The PDK used here is IHP SG13G2 with a modified .lib file: the timing, capacitance and power values were changed, while the .lef, .gds and wire RC files are unchanged. All results below are for the modified .lib, and differ from what the original PDK gives.

===== src/rtl/hazard_ctrl.sv =====
// ---------------------------------------------------------------------------
// hazard_ctrl
//   Pipeline hazard controller for a 5-stage in-order core. Detects load-use
//   hazards and branch/jump redirects from the execute stage, and (optionally)
//   holds the pipeline while a multi-cycle mul/div unit computes.
//
//   Optional feature macro: HAZARD_MULDIV_EN
//     defined   -> ex_is_md launches the multi-cycle unit and the FSM waits in
//                  MD_WAIT until md_done.
//     undefined -> ex_is_md and md_done are ignored, md_start/md_busy stay 0
//                  and the FSM never leaves RUN. All ports remain present.
//
//   Parameters
//     CNT_W        width of the performance counters (default 32)
//
//   Ports
//     clk          sole clock, rising-edge
//     rst          synchronous active-high reset
//     id_*         decode-stage instruction: valid, source indices, source use
//     ex_*         execute-stage instruction: valid, load, mul/div, rd, redirect
//     md_done      multi-cycle result ready (single-cycle pulse)
//     pc_stall, ifid_stall, ifid_flush, idex_stall, idex_flush
//                  pipeline hold / bubble controls (combinational)
//     md_start     one-cycle launch pulse to the multi-cycle unit
//     md_busy      high while the FSM sits in MD_WAIT (also the state view)
//     stall_cnt    cycles with pc_stall asserted, wraps
//     flush_cnt    accepted redirects, wraps
//
//   Handshake: md_start is a single-cycle request; the multi-cycle unit
//   answers with a single-cycle md_done, which is only honoured in MD_WAIT.
// ---------------------------------------------------------------------------
module hazard_ctrl #(
    parameter int CNT_W = 32
) (
    input  logic             clk,
    input  logic             rst,
    input  logic             id_valid,
    input  logic [4:0]       id_rs1,
    input  logic [4:0]       id_rs2,
    input  logic             id_uses_rs1,
    input  logic             id_uses_rs2,
    input  logic             ex_valid,
    input  logic             ex_is_load,
    input  logic             ex_is_md,
    input  logic [4:0]       ex_rd,
    input  logic             ex_redirect,
    input  logic             md_done,
    output logic             pc_stall,
    output logic             ifid_stall,
    output logic             ifid_flush,
    output logic             idex_stall,
    output logic             idex_flush,
    output logic             md_start,
    output logic             md_busy,
    output logic [CNT_W-1:0] stall_cnt,
    output logic [CNT_W-1:0] flush_cnt
);

    localparam logic [0:0] ST_RUN     = 1'b0;
    localparam logic [0:0] ST_MD_WAIT = 1'b1;

    logic [0:0]       state_q, state_d;
    logic [CNT_W-1:0] stall_cnt_q, stall_cnt_d;
    logic [CNT_W-1:0] flush_cnt_q, flush_cnt_d;

    logic lu_hazard;
    logic redirect;
    logic md_req;
    logic md_fin;
    logic flush_acc;

`ifdef HAZARD_MULDIV_EN
    assign md_req = ex_valid & ex_is_md;
    assign md_fin = md_done;
`else
    // Feature absent: never request, and any stray MD_WAIT exits at once.
    logic unused_md;
    assign unused_md = ex_is_md ^ md_done;
    assign md_req    = 1'b0;
    assign md_fin    = 1'b1;
`endif

    // x0 is hardwired zero, so a load targeting it can never create a hazard.
    assign lu_hazard = ex_valid & ex_is_load & (ex_rd != 5'd0) & id_valid &
                       ((id_uses_rs1 & (id_rs1 == ex_rd)) |
                        (id_uses_rs2 & (id_rs2 == ex_rd)));

    assign redirect = ex_valid & ex_redirect;

    always_comb begin
        state_d    = state_q;
        pc_stall   = 1'b0;
        ifid_stall = 1'b0;
        ifid_flush = 1'b0;
        idex_stall = 1'b0;
        idex_flush = 1'b0;
        md_start   = 1'b0;
        md_busy    = 1'b0;
        flush_acc  = 1'b0;

        if (rst) begin
            // Everything quiet during reset; an in-flight wait is abandoned.
            state_d = ST_RUN;
        end else begin
            case (state_q)
                ST_RUN: begin
                    // Priority: redirect > mul/div launch > load-use.
                    if (redirect) begin
                        ifid_flush = 1'b1;
                        idex_flush = 1'b1;
                        flush_acc  = 1'b1;
                    end else if (md_req) begin
                        md_start   = 1'b1;
                        pc_stall   = 1'b1;
                        ifid_stall = 1'b1;
                        idex_stall = 1'b1;
                        state_d    = ST_MD_WAIT;
                    end else if (lu_hazard) begin
                        // Hold IF/ID, insert a bubble into EX; purely
                        // combinational so the stall lasts exactly as long
                        // as the hazard does.
                        pc_stall   = 1'b1;
                        ifid_stall = 1'b1;
                        idex_flush = 1'b1;
                    end
                end
                ST_MD_WAIT: begin
                    // Redirects and load-use are ignored while waiting.
                    md_busy = 1'b1;
                    if (md_fin) begin
                        state_d = ST_RUN;
                    end else begin
                        pc_stall   = 1'b1;
                        ifid_stall = 1'b1;
                        idex_stall = 1'b1;
                    end
                end
                default: state_d = ST_RUN;
            endcase
        end

        stall_cnt_d = stall_cnt_q + CNT_W'(pc_stall);
        flush_cnt_d = flush_cnt_q + CNT_W'(flush_acc);
    end

    always_ff @(posedge clk) begin
        if (rst) begin
            state_q     <= ST_RUN;
            stall_cnt_q <= '0;
            flush_cnt_q <= '0;
        end else begin
            state_q     <= state_d;
            stall_cnt_q <= stall_cnt_d;
            flush_cnt_q <= flush_cnt_d;
        end
    end

    // Counters read as zero for the whole time reset is held, including the
    // first reset cycle before the registers have cleared.
    assign stall_cnt = rst ? '0 : stall_cnt_q;
    assign flush_cnt = rst ? '0 : flush_cnt_q;

endmodule


===== config.mk =====
export PLATFORM = ihp-sg13g2
export DESIGN_NAME = hazard_ctrl
export DESIGN_NICKNAME = d
export VERILOG_FILES = /design/src/rtl/hazard_ctrl.sv
export SDC_FILE = /design/constraint.sdc
export NUM_CORES = 1
export LEC_CHECK = 0
export ABC_CLOCK_PERIOD_IN_PS = 1420
export BUFFER_PORTS_ARGS = -buffer_cell sg13g2_buf_2
export CORE_UTILIZATION = 45
export DETAILED_ROUTE_END_ITERATION = 10
export LIB_FILES = /design/modified/sg13g2_stdcell_typ_1p20V_25C.lib
export PLACE_DENSITY = 0.69
export SLEW_MARGIN = 20
export SYNTH_ARGS = -nofsm -noshare
export SYNTH_HDL_FRONTEND = slang
export SYNTH_SLANG_ARGS = --single-unit
export TNS_END_PERCENT = 20

===== constraint.sdc =====
create_clock -name clk -period 1.42 [get_ports clk]
set_input_delay 0.071 -clock clk [delete_from_list [all_inputs] [get_ports clk]]
set_output_delay 0.071 -clock clk [all_outputs]
set_load 0.05 [all_outputs]

===== ihp-sg13g2_excerpts/config.mk =====
# From ihp-sg13g2/config.mk (excerpt)
# The design's config.mk overrides what is set with ?=.
export DONT_USE_CELLS += \
sg13g2_lgcp_1 \
sg13g2_sighold \
sg13g2_slgcp_1 \
sg13g2_dfrbp_2
export MIN_ROUTING_LAYER    ?= Metal2
export MAX_ROUTING_LAYER    ?= Metal5

===== ihp-sg13g2_excerpts/tech.lef =====
# From ihp-sg13g2/lef/sg13g2_tech.lef (excerpt)
LAYER Metal2
  TYPE ROUTING ;
  DIRECTION VERTICAL ;
  PITCH 0.48 ;
  WIDTH 0.20 ;
END Metal2
LAYER Metal3
  TYPE ROUTING ;
  DIRECTION HORIZONTAL ;
  PITCH 0.42 ;
  WIDTH 0.20 ;
END Metal3
LAYER Metal4
  TYPE ROUTING ;
  DIRECTION VERTICAL ;
  PITCH 0.48 ;
  WIDTH 0.20 ;
END Metal4
LAYER Metal5
  TYPE ROUTING ;
  DIRECTION HORIZONTAL ;
  PITCH 0.42 ;
  WIDTH 0.20 ;
END Metal5
# From ihp-sg13g2/lef/sg13g2_stdcell.lef (excerpt)
SITE CoreSite
  CLASS CORE ;
  SIZE 0.48 BY 3.78 ;
END CoreSite

===== ihp-sg13g2_excerpts/setRC.tcl =====
# From ihp-sg13g2/setRC.tcl (excerpt)
# kohm/um and pF/um, for estimates until the routed wires are extracted.
set_layer_rc -layer Metal2 -resistance 2.53519E-03 -capacitance 1.69121E-04
set_layer_rc -layer Metal3 -resistance 1.54329E-03 -capacitance 1.82832E-04
set_layer_rc -layer Metal4 -resistance 6.31424E-04 -capacitance 1.66454E-04
set_layer_rc -layer Metal5 -resistance 6.84051E-04 -capacitance 8.57431E-05
set_wire_rc -signal -resistance 2.07259E-03 -capacitance 1.73072E-04
set_wire_rc -clock -resistance 2.48603E-03 -capacitance 1.44812E-04

===== ihp-sg13g2_excerpts/modified/cells.lib =====
/* Modified .lib (not the original IHP SG13G2 values) */
/* Excerpt of the modified library that the flow read. It holds, for a selection of cell families,
   the type with the most total area after synthesis of run 1. Some cells of the worst setup path
   after layout of run 1 are included. Delay tables are given for some arcs of that path, cut to the
   rows and columns near its slews and loads. Further tables are examples, with their first few
   index points only. Everything else is left out. */
/* /design/modified/sg13g2_stdcell_typ_1p20V_25C.lib (modified) */
library (sg13g2_stdcell_typ_1p20V_25C) {
  delay_model : table_lookup;
  capacitive_load_unit (1,pf);
  leakage_power_unit : "1pW";
  time_unit : "1ns";
  voltage_unit : "1V";
  nom_voltage : 1.2;
  power_lut_template (POWER_7x7ds1) {
    variable_1 : input_transition_time;
    variable_2 : total_output_net_capacitance;
  }
  lu_table_template (TIMING_DELAY_7x7ds1) {
    variable_1 : input_net_transition;
    variable_2 : total_output_net_capacitance;
  }
  power_lut_template (passive_POWER_7x1ds1) {
    variable_1 : input_transition_time;
  }
  cell (sg13g2_a21oi_2) {
    area : 14.5152;
    cell_leakage_power : 93.8679;
    pin (Y) {
      direction : "output";
      function : "!((A1*A2)+B1)";
      timing () {
        related_pin : "A2";
        timing_sense : negative_unate;
        timing_type : combinational;
        cell_rise (TIMING_DELAY_7x7ds1) {
          index_1 ("0.0186, 0.0966, 0.174");
          index_2 ("0.001, 0.0468");
          values ( \
            "0.077513, 0.282299", \
            "0.119394, 0.332661", \
            "0.143693, 0.37497" \
          );
        }
      }
    }
    pin (A1) {
      direction : "input";
      capacitance : 0.00627808;
    }
    pin (A2) {
      direction : "input";
      capacitance : 0.0065667;
    }
    pin (B1) {
      direction : "input";
      capacitance : 0.00609132;
    }
  }
  cell (sg13g2_and2_1) {
    area : 9.072;
    cell_leakage_power : 61.9245;
    pin (X) {
      direction : "output";
      function : "(A*B)";
      timing () {
        related_pin : "A";
        timing_sense : positive_unate;
        timing_type : combinational;
        cell_rise (TIMING_DELAY_7x7ds1) {
          index_1 ("0.0186, 0.0966, 0.174");
          index_2 ("0.001, 0.0234");
          values ( \
            "0.0636456, 0.129679", \
            "0.0945477, 0.161515", \
            "0.114827, 0.182587" \
          );
        }
      }
    }
    pin (A) {
      direction : "input";
      capacitance : 0.0029748;
    }
    pin (B) {
      direction : "input";
      capacitance : 0.00296726;
    }
  }
  cell (sg13g2_buf_1) {
    area : 7.2576;
    cell_leakage_power : 46.3331;
    pin (X) {
      direction : "output";
      function : "A";
    }
    pin (A) {
      direction : "input";
      capacitance : 0.00219549;
    }
  }
  cell (sg13g2_buf_2) {
    area : 9.072;
    pin (X) {
      direction : "output";
      function : "A";
      timing () {
        related_pin : "A";
        timing_sense : positive_unate;
        timing_type : combinational;
        cell_fall (TIMING_DELAY_7x7ds1) {
          index_1 ("0.0966, 0.174");
          index_2 ("0.001, 0.0468");
          values ( \
            "0.146966, 0.241825", \
            "0.182985, 0.28072" \
          );
        }
      }
    }
    pin (A) {
      direction : "input";
      capacitance : 0.00254068;
    }
  }
  cell (sg13g2_dfrbpq_1) {
    area : 48.9888;
    cell_leakage_power : 204.206;
    pin (Q) {
      direction : "output";
      function : "IQ";
    }
    pin (CLK) {
      direction : "input";
      capacitance : 0.0034621;
      internal_power () {
        rise_power (passive_POWER_7x1ds1) {
          index_1 ("0.0186, 0.0966");
          values ( \
            "0.0108259, 0.0104473" \
          );
        }
      }
    }
    pin (D) {
      direction : "input";
      capacitance : 0.00177452;
    }
    pin (RESET_B) {
      direction : "input";
      capacitance : 0.00635832;
    }
    ff (IQ,IQN) {
      clear : "RESET_B'";
      clocked_on : "CLK";
      next_state : "D";
    }
  }
  cell (sg13g2_dfrbpq_2) {
    area : 50.8032;
    pin (Q) {
      direction : "output";
      function : "IQ";
      timing () {
        related_pin : "CLK";
        timing_sense : non_unate;
        timing_type : rising_edge;
        cell_rise (TIMING_DELAY_7x7ds1) {
          index_1 ("0.0186, 0.0966");
          index_2 ("0.001, 0.0468, 0.078");
          values ( \
            "0.170829, 0.24403, 0.28846", \
            "0.209129, 0.282321, 0.326717" \
          );
        }
      }
    }
    pin (CLK) {
      direction : "input";
      capacitance : 0.00347382;
    }
    pin (D) {
      direction : "input";
      capacitance : 0.0017791;
    }
    pin (RESET_B) {
      direction : "input";
      capacitance : 0.0064134;
    }
    ff (IQ,IQN) {
      clear : "RESET_B'";
      clocked_on : "CLK";
      next_state : "D";
    }
  }
  cell (sg13g2_inv_1) {
    area : 5.4432;
    cell_leakage_power : 33.3917;
    pin (Y) {
      direction : "output";
      function : "!(A)";
      timing () {
        related_pin : "A";
        timing_sense : negative_unate;
        timing_type : combinational;
        cell_rise (TIMING_DELAY_7x7ds1) {
          index_1 ("0.0186, 0.0966, 0.174");
          index_2 ("0.001, 0.0234, 0.039");
          values ( \
            "0.0242663, 0.100178, 0.151202", \
            "0.0470034, 0.150307, 0.203364", \
            "0.058362, 0.190015, 0.24926" \
          );
        }
      }
    }
    pin (A) {
      direction : "input";
      capacitance : 0.00309685;
    }
  }
  cell (sg13g2_mux2_1) {
    area : 18.144;
    cell_leakage_power : 123.169;
    pin (X) {
      direction : "output";
      function : "(!S*A0)+(S*A1)";
      timing () {
        related_pin : "A0";
        timing_sense : positive_unate;
        timing_type : combinational;
        cell_rise (TIMING_DELAY_7x7ds1) {
          index_1 ("0.0186, 0.0966, 0.174");
          index_2 ("0.001, 0.0234");
          values ( \
            "0.0972031, 0.184091", \
            "0.140898, 0.228195", \
            "0.170631, 0.259027" \
          );
        }
      }
      internal_power () {
        related_pin : "S";
        rise_power (POWER_7x7ds1) {
          index_1 ("0.0186, 0.0966");
          index_2 ("0.001, 0.0234, 0.039");
          values ( \
            "0.00744295, 0.00775504, 0.00777759", \
            "0.00736805, 0.00766432, 0.00771221" \
          );
        }
      }
    }
    pin (A0) {
      direction : "input";
      capacitance : 0.00397619;
    }
    pin (A1) {
      direction : "input";
      capacitance : 0.00412499;
    }
    pin (S) {
      direction : "input";
      capacitance : 0.00722194;
    }
  }
  cell (sg13g2_nand4_1) {
    area : 10.8864;
    cell_leakage_power : 33.8816;
    pin (Y) {
      direction : "output";
      function : "!(A*B*C*D)";
      timing () {
        related_pin : "D";
        timing_sense : negative_unate;
        timing_type : combinational;
        cell_fall (TIMING_DELAY_7x7ds1) {
          index_1 ("0.0186, 0.0966");
          index_2 ("0.001, 0.0234, 0.039");
          values ( \
            "0.126094, 0.396553, 0.582827", \
            "0.165367, 0.440777, 0.6276" \
          );
        }
      }
    }
    pin (A) {
      direction : "input";
      capacitance : 0.0027849;
    }
    pin (B) {
      direction : "input";
      capacitance : 0.00292003;
    }
    pin (C) {
      direction : "input";
      capacitance : 0.0029382;
    }
    pin (D) {
      direction : "input";
      capacitance : 0.00290936;
    }
  }
  cell (sg13g2_nor2_1) {
    area : 7.2576;
    cell_leakage_power : 43.1202;
    pin (Y) {
      direction : "output";
      function : "!(A+B)";
      internal_power () {
        related_pin : "B";
        rise_power (POWER_7x7ds1) {
          index_1 ("0.0186, 0.0966");
          index_2 ("0.001, 0.0234");
          values ( \
            "0.0013741, 0.00163111", \
            "0.00132278, 0.0014753" \
          );
        }
      }
    }
    pin (A) {
      direction : "input";
      capacitance : 0.00352719;
    }
    pin (B) {
      direction : "input";
      capacitance : 0.00338611;
    }
  }
  cell (sg13g2_nor4_2) {
    area : 21.7728;
    pin (Y) {
      direction : "output";
      function : "!(A+B+C+D)";
      timing () {
        related_pin : "D";
        timing_sense : negative_unate;
        timing_type : combinational;
        cell_rise (TIMING_DELAY_7x7ds1) {
          index_1 ("0.0186, 0.0966");
          index_2 ("0.001, 0.0468");
          values ( \
            "0.0535487, 0.292326", \
            "0.074422, 0.314357" \
          );
        }
      }
    }
    pin (A) {
      direction : "input";
      capacitance : 0.0066803;
    }
    pin (B) {
      direction : "input";
      capacitance : 0.00663191;
    }
    pin (C) {
      direction : "input";
      capacitance : 0.00657959;
    }
    pin (D) {
      direction : "input";
      capacitance : 0.00641941;
    }
  }
  cell (sg13g2_o21ai_1) {
    area : 9.072;
    cell_leakage_power : 49.3896;
    pin (Y) {
      direction : "output";
      function : "!((A1+A2)*B1)";
      timing () {
        related_pin : "A1";
        timing_sense : negative_unate;
        timing_type : combinational;
        cell_rise (TIMING_DELAY_7x7ds1) {
          index_1 ("0.0186, 0.0966");
          index_2 ("0.001, 0.0234");
          values ( \
            "0.0741941, 0.248226", \
            "0.105837, 0.284196" \
          );
        }
      }
    }
    pin (A1) {
      direction : "input";
      capacitance : 0.00411329;
    }
    pin (A2) {
      direction : "input";
      capacitance : 0.00407553;
    }
    pin (B1) {
      direction : "input";
      capacitance : 0.00391575;
    }
  }
  cell (sg13g2_or3_1) {
    area : 12.7008;
    pin (X) {
      direction : "output";
      function : "(A+B+C)";
      timing () {
        related_pin : "B";
        timing_sense : positive_unate;
        timing_type : combinational;
        cell_fall (TIMING_DELAY_7x7ds1) {
          index_1 ("0.0186, 0.0966");
          index_2 ("0.001, 0.0234");
          values ( \
            "0.153728, 0.243713", \
            "0.187526, 0.277832" \
          );
        }
      }
    }
    pin (A) {
      direction : "input";
      capacitance : 0.00363192;
    }
    pin (B) {
      direction : "input";
      capacitance : 0.00353868;
    }
    pin (C) {
      direction : "input";
      capacitance : 0.00336431;
    }
  }
  cell (sg13g2_or4_1) {
    area : 14.5152;
    cell_leakage_power : 80.6709;
    pin (X) {
      direction : "output";
      function : "(A+B+C+D)";
    }
    pin (A) {
      direction : "input";
      capacitance : 0.00362299;
    }
    pin (B) {
      direction : "input";
      capacitance : 0.00349601;
    }
    pin (C) {
      direction : "input";
      capacitance : 0.00345015;
    }
    pin (D) {
      direction : "input";
      capacitance : 0.00333521;
    }
  }
  cell (sg13g2_tiehi) {
    area : 7.2576;
    cell_leakage_power : 43.5496;
    pin (L_HI) {
      direction : "output";
      function : "1";
    }
  }
  cell (sg13g2_xor2_1) {
    area : 14.5152;
    cell_leakage_power : 121.979;
    pin (X) {
      direction : "output";
      function : "(A^B)";
      timing () {
        related_pin : "A";
        timing_sense : non_unate;
        timing_type : combinational;
        cell_rise (TIMING_DELAY_7x7ds1) {
          index_1 ("0.0186, 0.0966, 0.174");
          index_2 ("0.001, 0.0234, 0.039");
          values ( \
            "0.0810422, 0.26312, 0.387826", \
            "0.120529, 0.308798, 0.433909", \
            "0.144693, 0.347249, 0.473408" \
          );
        }
      }
    }
    pin (A) {
      direction : "input";
      capacitance : 0.00649216;
    }
    pin (B) {
      direction : "input";
      capacitance : 0.00580324;
    }
  }
}

The following results are with the modified .lib, not the original.
* Use of the excerpt's cells after synthesis of run 1 *
instances and area
  cell                           count  area of all instances (µm²)
  dfrbpq_1                       64     3,135.3
  mux2_1                         32     580.6
  nor2_1                         79     573.4
  xor2_1                         30     435.5
  nand4_1                        20     217.7
  buf_1                          24     174.2
  inv_1                          19     103.4
  and2_1                         8      72.6
  buf_2                          6      54.4
  o21ai_1                        6      54.4
  nor4_2                         2      43.5
  or4_1                          3      43.5
  or3_1                          3      38.1
  a21oi_2                        1      14.5
  tiehi                          1      7.3
  types not in the excerpt (19)  159    1,569.4
  all cells                      457    7,117.9

* Worst setup path after layout of run 1, arc by arc *
Loads are pin plus wire capacitance. Wire resistance can move a delay away from a plain table lookup.

launch
  path kind = flip-flop to flip-flop
  clock arrival at the launching flip-flop = 0.5194 ns

arcs
  cell      timing arc  edges         input wire delay (ns)  slew at the input (ns)  output load (pF)  arc delay (ns)  output arrival (ns)
  dfrbpq_2  CLK to Q    rise to rise  0.0000                 0.0570                  0.0062            0.1980          0.7174
  nand4_1   D to Y      rise to fall  0.0000                 0.0289                  0.0046            0.1742          0.8916
  buf_2     A to X      fall to fall  0.0000                 0.1356                  0.0237            0.2127          1.1044
  nor4_2    D to Y      fall to rise  0.0004                 0.0767                  0.0253            0.1959          1.3007
  nand4_1   A to Y      rise to fall  0.0003                 0.2340                  0.0040            0.2133          1.5143
  buf_2     A to X      fall to fall  0.0000                 0.1704                  0.0213            0.2244          1.7387
  or3_1     B to X      fall to fall  0.0003                 0.0731                  0.0106            0.2161          1.9550
  a21oi_2   A2 to Y     fall to rise  0.0002                 0.0672                  0.0028            0.1121          2.0673

at the end point
  arrival time = 2.0673 ns
  data required time = 1.8103 ns
  setup slack = -0.2570 ns

The following results are with the modified .lib, not the original.
==> results of run 1 <==
-- power groups by stage --
stage	Clock, uW	Combinational (uW)	Sequential [uW]
floorplan	0	106	2420
global placement	0	156	2420
detailed placement	0	160	2420
CTS	1210	164	2370
global route	1300	204	2370
finish	1180	184	2380
-- stage by stage --
stage	cell area, um2	hold slack (ns)
floorplan	7730	0.339
global placement	9250	0.351
detailed placement	9250	0.362
CTS	10100	0.00199
global route	10800	0.0178
finish	10800	0.0575
-- cell type report --
cell class	instances	area share [%]
multi-input cells	337	35.8
flip-flops and latches	64	29.0
repair buffers	238	25.1
clock buffers	32	4.62
tie cells	67	4.49
inverters	19	0.988
-- layout by cell type, fill, tap and decap left out, types with 14 or more instances in the layout --
master / count
buf_1: 100
buf_2: 97
nor2_1: 71
tiehi: 64
dfrbpq_1: 59
buf_8: 57
nor2b_1: 42
mux2_1: 32
xor2_1: 30
nand3_1: 23
nand4_1: 20
nor3_2: 19
inv_1: 17
nand2_1: 15
nor4_2: 14
-- state kept, by name (all words and copies together), names as in the netlist --
name	cells
stall_cnt_q	32
flush_cnt_q	32
-- kinds of logic (layout without fill, tap and decap cells) --
family,after synthesis,in the layout,synth area share [%]
AOI/OAI and AO/OA,10,10,1.43
xor gates and xnor gates,36,36,7.34
buffers and inverters,54,289,5.94
DFF,64,64,44.0
muxes,32,32,8.16
other,2,67,0.204
and+or+nand+nor,259,259,32.9
-- worst paths after layout --
kind / start / cells past startpoint / to / slack, ns
max: flush_cnt_q[1] / 7 / flush_cnt_q[31] / -0.26
min reg2reg: flush_cnt_q[5] / 2 / flush_cnt_q[5] / 0.37
min: ex_is_load / 5 / stall_cnt_q[3] / 0.06
max reg2reg: flush_cnt_q[1] / 7 / flush_cnt_q[31] / -0.26
-- timing repair --
action | CTS | global route
hold buffers | 1 | 1
endpoints found under the setup margin | 73 | 105
resized for setup | 49 | 112
pin swaps | 19 | 15
endpoints found under the hold margin | 1 | 4
setup buffers | 5 | 6
-- routing by layer --
layer   vias up  track usage (%)  wire (um)
Metal2     1742             21.1       8910
Metal5        -                0          0
Metal4        0                0        234
Metal1     2104                -          -
Metal3       57             12.6       6630
-- critical path, stage by stage, from the launching register on --
cell	delay (ns)
dfrbpq_2	0.20
nand4_1	0.17
buf_2	0.21
nor4_2	0.20
nand4_1	0.21
buf_2	0.22
or3_1	0.22
a21oi_2	0.11
==> flow_summary.json, run 1 <==
{
  "outcome": "finished with violations",
  "violations": "fanout limit, setup timing",
  "n_antenna_cell": 0,
  "cts_buffers": 17,
  "timing.fmax_ghz": 0.596,
  "rows": 32,
  "ys_seq_elements": 64,
  "routed_wl_mm": 15.8,
  "drv_cap": 0,
  "cp.arrival_ns": 2.07,
  "dp_hpwl_mm": 12.0,
  "synth.most_common_cell": "nor2_1",
  "tapCellCount": 0,
  "drt_iter0_markers": 124,
  "cts_buffer_depth": 2,
  "synth_ff_type": "dfrbpq_1",
  "synth_warnings": 1,
  "drive_gt1_share_pct": 30.6,
  "drv_fanout": 1,
  "clockPowerShare_pct": 31.5,
  "grt_pass1_wl_mm": 24.8,
  "grt_max_degree": 17,
  "cts_tree": "built",
  "seqPwrFrac_pct": 63.6,
  "cts-root-buf": "buf_4",
  "place.gp.congestion": 0.593,
  "syn_area_mm2": 0.00712,
  "dp_cells": 712,
  "synthDistinctLibCells": 34,
  "yosys-top-cells-count": "nor2_1 (79), dfrbpq_1 (64), nor2b_1 (49)",
  "setup-tns-final_ns": -7.71,
  "clkLatencyLatePin_ns": 0.53,
  "setup_viol_count_final": 51,
  "die_w_um": 161,
  "place_worst_setup_slack_ns": -0.318,
  "grt_overflow_total": 0,
  "switching_power_uw": 731,
  "die-area_mm2": 0.0258,
  "numPortBuffers": 90,
  "synthCells": 457,
  "drc_errors": 0,
  "pin_count": 96,
  "relSlewSlack_pct": 86.2,
  "ctsHtreeMaxLevel": 4,
  "finalHoldViolCount": 0,
  "critPathKind": "flop to flop",
  "vias": 3903,
  "timing.final.ws_setup_ns": -0.257,
  "core_mm2": 0.0152,
  "clock_skew_ns": 0.00762,
  "total_power_uw": 3740,
  "die_h_um": 161,
  "ir_drop_mv": 7.92,
  "clk_pin_slew_ns": 0.06,
  "max_slew.worst_pin.slew_ns": 0.346,
  "switching_share_pct": 19.6,
  "slew_violations": 0,
  "netlist.area_leader.share_pct": 44.0,
  "syn_to_final_growth_pct": 52.3,
  "critical_path.max_fanout": 5,
  "start_util_pct": 47.0,
  "fillers": 718,
  "hold_class": "input port to flop",
  "synth-seq-area-share_pct": 44.0,
  "antenna_found_initial": 0,
  "crit_required_ns": 1.81,
  "ant_nets": 0,
  "period_share_pct": 118,
  "post-route-util_pct": 71.5,
  "start_kind": "flop",
  "p_int_uw": 3000,
  "crit_path_end_kind": "flop",
  "grt_pass1_vias": 3991,
  "track_usage_pct": 8.20,
  "finalNetCount": 769,
  "cts_sinks": 64,
  "period_minus_slack_ns": 1.68,
  "p_leak_uw": 0.216,
  "drt_pass1_iterations": 4,
  "regArea_mm2": 0.00314,
  "wl_per_cell_um": 20.8,
  "rsz0062_at_grt": "yes",
  "combPwrFrac_pct": 4.9,
  "synth_area_leaders": "dfrbpq_1 (44%), mux2_1 (8.2%), nor2_1 (8.1%), nor2b_1 (6.2%), xor2_1 (6.1%)",
  "vias_per_cell": 5.16,
  "synth.avg_cell_area_um2": 15.6,
  "multi_input_area_mm2": 0.00388,
  "yosysTopAreaCell": "dfrbpq_1",
  "final_cell_count_no_fill": 757,
  "power_density_mw_per_mm2": 345
}
No activity file was read; power rests on OpenSTA's default activity.
==> run 2, diff against run 1 <==
CORE_UTILIZATION = 30   (was 45)
PLACE_DENSITY = 0.49   (was 0.69)
The following results are with the modified .lib, not the original.
==> run 2 against run 1 <==
Against the previous run:
- the flow still finishes with violations (fanout limit, setup timing)
- clock power increased by 52%
- fmax increased by 0.83%
- final area decreased by 2.6%
- hold slack improved by 0.16 ns
- register-to-register slack about the same
- count of clock-buffer cells in the layout decreased by 3
- critical path depth increased by 1
- combinational power decreased by 8%
- highest routed layer unchanged
==> flow_summary.json, run 2 (same netlist as run 1, synthesis figures left out) <==
{
  "outcome": "finished with violations",
  "violations": "fanout limit, setup timing",
  "setup-tns-final_ns": -7.90,
  "place.gp.congestion": 0.493,
  "final_cell_mix": "buf_1 (115), buf_2 (113), nor2_1 (78)",
  "post-route-util_pct": 45.5,
  "drt_pass1_iterations": 4,
  "relSlewSlack_pct": 79.7,
  "cpPeakStageDelay_ns": 0.23,
  "drv_cap": 0,
  "pin_count": 96,
  "cpMaxStageDelayCell": "nand4_1",
  "hold_class": "input port to flop",
  "layout_commonest_cell": "buf_1",
  "cts_tree": "built",
  "critPathKind": "flop to flop",
  "track_usage_pct": 5.93,
  "cts_sinks": 64,
  "dp_cells": 714,
  "clkLatencyLatePin_ns": 0.47,
  "routed_wl_mm": 15.6,
  "period_share_pct": 117,
  "clock_skew_ns": 0.00409,
  "die-area_mm2": 0.0357,
  "grt_pass1_wl_mm": 24.4,
  "numPortBuffers": 90,
  "max_slew.worst_pin.slew_ns": 0.508,
  "cts_buffers": 17,
  "grt_pass1_vias": 4006,
  "cts_buffer_depth": 2,
  "vias": 3746,
  "antenna_found_initial": 0,
  "power_density_mw_per_mm2": 411,
  "drc_errors": 0,
  "worstPathCellList": "nand4_1 > buf_2 > nor4_2 > buf_2 > buf_8 > nand4_1 > xor2_1 > nor2_1",
  "endpoint": "flush_cnt_q[27]",
  "crit_required_ns": 1.76,
  "clk_pin_slew_ns": 0.05,
  "top_regs": "flush_cnt_q (32), stall_cnt_q (32)",
  "dp_hpwl_mm": 12.5,
  "crit_path_end_kind": "flop",
  "tapCellCount": 0,
  "dpl-instance-area_mm2": 0.00929,
  "grt_max_degree": 17,
  "timing.final.ws_setup_ns": -0.243,
  "syn_to_final_growth_pct": 48.3,
  "setup.worst_path.start": "flush_cnt_q[0]",
  "ctsHtreeMaxLevel": 4,
  "drv_fanout": 1,
  "start_kind": "flop",
  "drt_iter0_markers": 193,
  "ir_drop_mv": 4.17,
  "grt_overflow_total": 0,
  "setup_viol_count_final": 51,
  "period_minus_slack_ns": 1.66,
  "start_util_pct": 30.6,
  "p_leak_uw": 0.592,
  "n_antenna_cell": 0,
  "finalInstanceArea_mm2": 0.0106,
  "die_h_um": 189,
  "r2r_end": "flush_cnt_q[27]",
  "rr_worst_depth": 8,
  "place_worst_setup_slack_ns": -0.324,
  "slew_violations": 0,
  "rows": 40,
  "regToRegSetupSlack_ns": -0.24,
  "finalNetCount": 770,
  "core_mm2": 0.0232,
  "die_w_um": 189,
  "cts-root-buf": "buf_8",
  "critical_path.max_fanout": 5,
  "rr_startpoint": "flush_cnt_q[0]",
  "ant_nets": 0,
  "timing.fmax_ghz": 0.601,
  "finalHoldViolCount": 0,
  "final_cell_count_no_fill": 755,
  "rsz0062_at_grt": "yes",
  "vias_per_cell": 4.96,
  "cp.arrival_ns": 2.01,
  "drive_gt1_share_pct": 25.3,
  "wl_per_cell_um": 20.7
}
==> run 2: changes by cell type in the layout (fill, tap and decap cells not counted), moves of 3 or more <==
cell / delta
buf_8: -42
buf_2: +16
buf_1: +15
buf_16: +15
nor2_1: +7
nor2_2: -7
nor2b_1: +7
nor2b_2: -7
nor3_1: +5
nor3_2: -5
buf_4: -4
nor4_1: +3
nor4_2: -3
==> run 2: repair_timing <==
item                                    in CTS  in global routing
resized for setup                           24                 39
setup buffers                                7                  7
endpoints found under the setup margin      71                 78
hold buffers                                 0                  0
pin swaps                                   19                 15
==> run 2: final cells by class <==
cell class | instances | area [um2]
inverter | 19 | 105
timing repair buffer | 239 | 2230
clock buffer | 29 | 836
fill | 1437 | 12700
tie | 67 | 486
sequential | 64 | 3140
multi-input combinational | 337 | 3750
==> run 2: worst min path at each step <==
stage,cells past startpoint,start,end
floorplan,2,flush_cnt_q[5],flush_cnt_q[5]
global placement,2,flush_cnt_q[5],flush_cnt_q[5]
detailed placement,2,flush_cnt_q[5],flush_cnt_q[5]
CTS,6,ex_is_load,stall_cnt_q[3]
global route,6,ex_is_load,stall_cnt_q[3]
finish,4,rst,flush_cnt_q[0]
==> run 2: per-layer routing <==
metal	global-route usage, %	up-vias	wire length, um
Metal1	-	2100	-
Metal4	0	0	91
Metal3	9.25	29	6610
Metal2	15.1	1617	8900
Metal5	0	-	0
==> run 2: report_power, final <==
| group | switching, uW | total, uW | internal [uW] |
|---|---|---|---|
| registers | 0.898 | 2380 | 2380 |
| logic | 126 | 169 | 43.3 |
| clock network | 721 | 1790 | 1070 |
==> run 2: through the flow <==
stage | hold WS [ns] | power [uW]
final | 0.214 | 4340
after global routing | 0.221 | 4500
after CTS | 0.184 | 4390
after detailed placement | 0.354 | 2580
after global placement | 0.356 | 2580
after floorplan | 0.339 | 2530
==> run 2: worst max-delay path, delay by kind of cell, from the launching register on <==
kind          cells  cell delay [ns]
xor+xnor          1             0.21
buf+inv           3             0.54
flops             1             0.19
simple gates      4             0.60
==> run 3, diff against run 2 <==
ABC_AREA = 1   (was default)
The following results are with the modified .lib, not the original.
==> run 3 against run 2 <==
Against the previous run:
- the flow still finishes with violations (fanout limit, setup timing)
- clock skew is 0.021 ns higher
- global-route usage about the same
- core utilization fell by 0.22 points
- sequential power barely moved
==> flow_summary.json, run 3 <==
{
  "outcome": "finished with violations",
  "violations": "fanout limit, setup timing",
  "multi_input_area_mm2": 0.00316,
  "max_slew.worst_pin.slew_ns": 0.327,
  "vias_per_cell": 4.70,
  "vias": 3728,
  "track_usage_pct": 5.93,
  "critPathKind": "flop to flop",
  "hp-start": "rst",
  "ys_seq_elements": 64,
  "r2r_end": "flush_cnt_q[28]",
  "grt_max_degree": 17,
  "synth_warnings": 1,
  "post-route-util_pct": 45.2,
  "cts_tree": "built",
  "cpPeakStageDelay_ns": 0.24,
  "crit_path_end_kind": "flop",
  "relSlewSlack_pct": 86.9,
  "clk_pin_slew_ns": 0.05,
  "pin_count": 96,
  "synthDistinctLibCells": 25,
  "synthCells": 512,
  "netlist.area_leader.share_pct": 46.3,
  "finalHoldViolCount": 0,
  "grt_pass1_vias": 4064,
  "drv_fanout": 1,
  "period_share_pct": 170,
  "grt-busiest-layer": "Metal2",
  "synth_area_leaders": "dfrbpq_1 (46%), nor2_1 (17%), nor3_1 (11%), inv_1 (6.6%), nor2b_1 (3.9%)",
  "regToRegSetupSlack_ns": -1.0,
  "p_leak_uw": 0.556,
  "power_density_mw_per_mm2": 424,
  "period_minus_slack_ns": 2.42,
  "rows": 39,
  "hold_class": "input port to flop",
  "synth-seq-area-share_pct": 46.3,
  "cts_sinks": 64,
  "worstPathCellList": "inv_2 > nor2_2 > nand2_2 > nor2_2 > nand2_2 > nor2_2 > nand2_2 > nor2_2 > nand2_2 > nor3_2 > nand2_2 > nor3_2 > nor2b_2 > nand2_2 > nor4_2 > nand2_2 > nor4_2 > nand2_2 > nor3_2 > nor2b_2 > nor3_2",
  "rr_worst_depth": 21,
  "timing.final.ws_setup_ns": -0.997,
  "ant_nets": 0,
  "numPortBuffers": 90,
  "yosys-top-cells-count": "nor2_1 (158), inv_1 (82), nor3_1 (79)",
  "timing.fmax_ghz": 0.414,
  "holdWs_ns": 0.0489,
  "syn_area_mm2": 0.00677,
  "metal4_usage_pct": 0,
  "slew_violations": 0,
  "start_util_pct": 30.7,
  "drt_iter0_markers": 172,
  "fillers": 1436,
  "min_to": "flush_cnt_q[31]",
  "syn_to_final_growth_pct": 47.5,
  "use_metal2_pct": 15.1,
  "regArea_mm2": 0.00314,
  "top_regs": "flush_cnt_q (32), stall_cnt_q (32)",
  "cpMaxStageDelayCell": "nand2_2",
  "drt_pass1_iterations": 4,
  "rr_startpoint": "flush_cnt_q[0]",
  "n_antenna_cell": 0,
  "cts_buffer_depth": 2,
  "tapCellCount": 0,
  "critical_path.max_fanout": 5,
  "drc_errors": 0,
  "synth_ff_type": "dfrbpq_1",
  "total_power_uw": 4240,
  "crit_required_ns": 1.77,
  "cts-root-buf": "buf_8",
  "routed_wl_mm": 14.3,
  "ir_drop_mv": 5.96,
  "drv_cap": 0,
  "yosysTopAreaCell": "dfrbpq_1",
  "wl_per_cell_um": 18.0,
  "hold_depth": 3,
  "cp.arrival_ns": 2.77,
  "cp_common_cell": "nand2_2",
  "clkLatencyLatePin_ns": 0.48,
  "antenna_found_initial": 0,
  "dp_hpwl_mm": 11.5,
  "drive_gt1_share_pct": 25.6,
  "synth.avg_cell_area_um2": 13.2,
  "rsz0062_at_grt": "yes",
  "synth.most_common_cell": "nor2_1",
  "finalNetCount": 821,
  "layout_commonest_cell": "nor2_1",
  "die_w_um": 185,
  "finalInstanceArea_mm2": 0.00999,
  "core_mm2": 0.0221,
  "grt_overflow_total": 0,
  "final_cell_mix": "nor2_1 (150), buf_1 (101), buf_2 (99)",
  "setup_viol_count_final": 49,
  "clock_skew_ns": 0.0247,
  "die-area_mm2": 0.0343,
  "ctsHtreeMaxLevel": 4,
  "grt_pass1_wl_mm": 23.7,
  "dpl-instance-area_mm2": 0.00870,
  "start_kind": "flop",
  "cts_buffers": 17,
  "die_h_um": 185,
  "grt.metal3_usage_pct": 9.23,
  "place.gp.congestion": 0.475
}
## run 3: area by class of cell
| cell class | instances | share of cell area [%] |
|---|---|---|
| tie | 67 | 4.87 |
| sequential | 64 | 31.4 |
| clock buffer | 17 | 7.50 |
| inverter | 85 | 4.94 |
| timing repair buffer | 218 | 19.6 |
| multi-input combinational | 343 | 31.7 |
## run 3: worst max path at each step
| stage | to | slack (ns) | depth (start not counted) | start |
|---|---|---|---|---|
| after floorplan | flush_cnt_q[28] | -1.19 | 21 | flush_cnt_q[0] |
| after global placement | stall_cnt_q[31] | -0.95 | 19 | ex_valid |
| after detailed placement | flush_cnt_q[28] | -1.02 | 21 | flush_cnt_q[0] |
| after CTS | flush_cnt_q[28] | -0.97 | 21 | flush_cnt_q[0] |
| after global routing | flush_cnt_q[25] | -1.26 | 21 | flush_cnt_q[0] |
| final | flush_cnt_q[28] | -1.0 | 21 | flush_cnt_q[0] |
## run 3: logic make-up (layout without fill, tap and decap cells)
group,Yosys count,in the layout,synth area share [%]
simple gates,339,339,43.8
buf+inv,103,320,8.98
compound gates,2,2,0.268
flops,64,64,46.3
xor+xnor,2,2,0.429
other cells,2,67,0.214
## run 3: timing repair
item                                    4_1_cts  5_1_grt
hold buffers                                  2        0
endpoints found under the setup margin       86       86
endpoints found under the hold margin         3        0
gates resized for setup                      44       38
setup buffers                                32       10
pin swaps                                    12        9
## run 3: critical path: cells and delay by family, from the launching register on
family / cells / cell delay (ns)
buf+inv: 1 / 0.04
simple gates: 20 / 2.04
flops: 1 / 0.19
## run 3: per-stage QoR
stage | std cells | setup WS [ns] | TNS (ns)
after global placement | 755 | -0.946 | -43.28
after global routing | 794 | -1.26 | -37.99
final | 794 | -0.997 | -24.97
after floorplan | 577 | -1.19 | -27.98
after detailed placement | 755 | -1.02 | -48.12
after CTS | 804 | -0.971 | -29.52
## run 3: where the power goes
part / total (uW) / internal, uW / switching [uW]
registers: 2380 / 2380 / 0.877
logic: 152 / 37.8 / 114
clock network: 1700 / 1010 / 688
## run 3: routing by layer
| layer | vias up | wire length [um] |
|---|---|---|
| Metal4 | 0 | 87 |
| Metal2 | 1568 | 8180 |
| Metal3 | 18 | 6040 |
| Metal5 | - | 0 |
| Metal1 | 2142 | - |
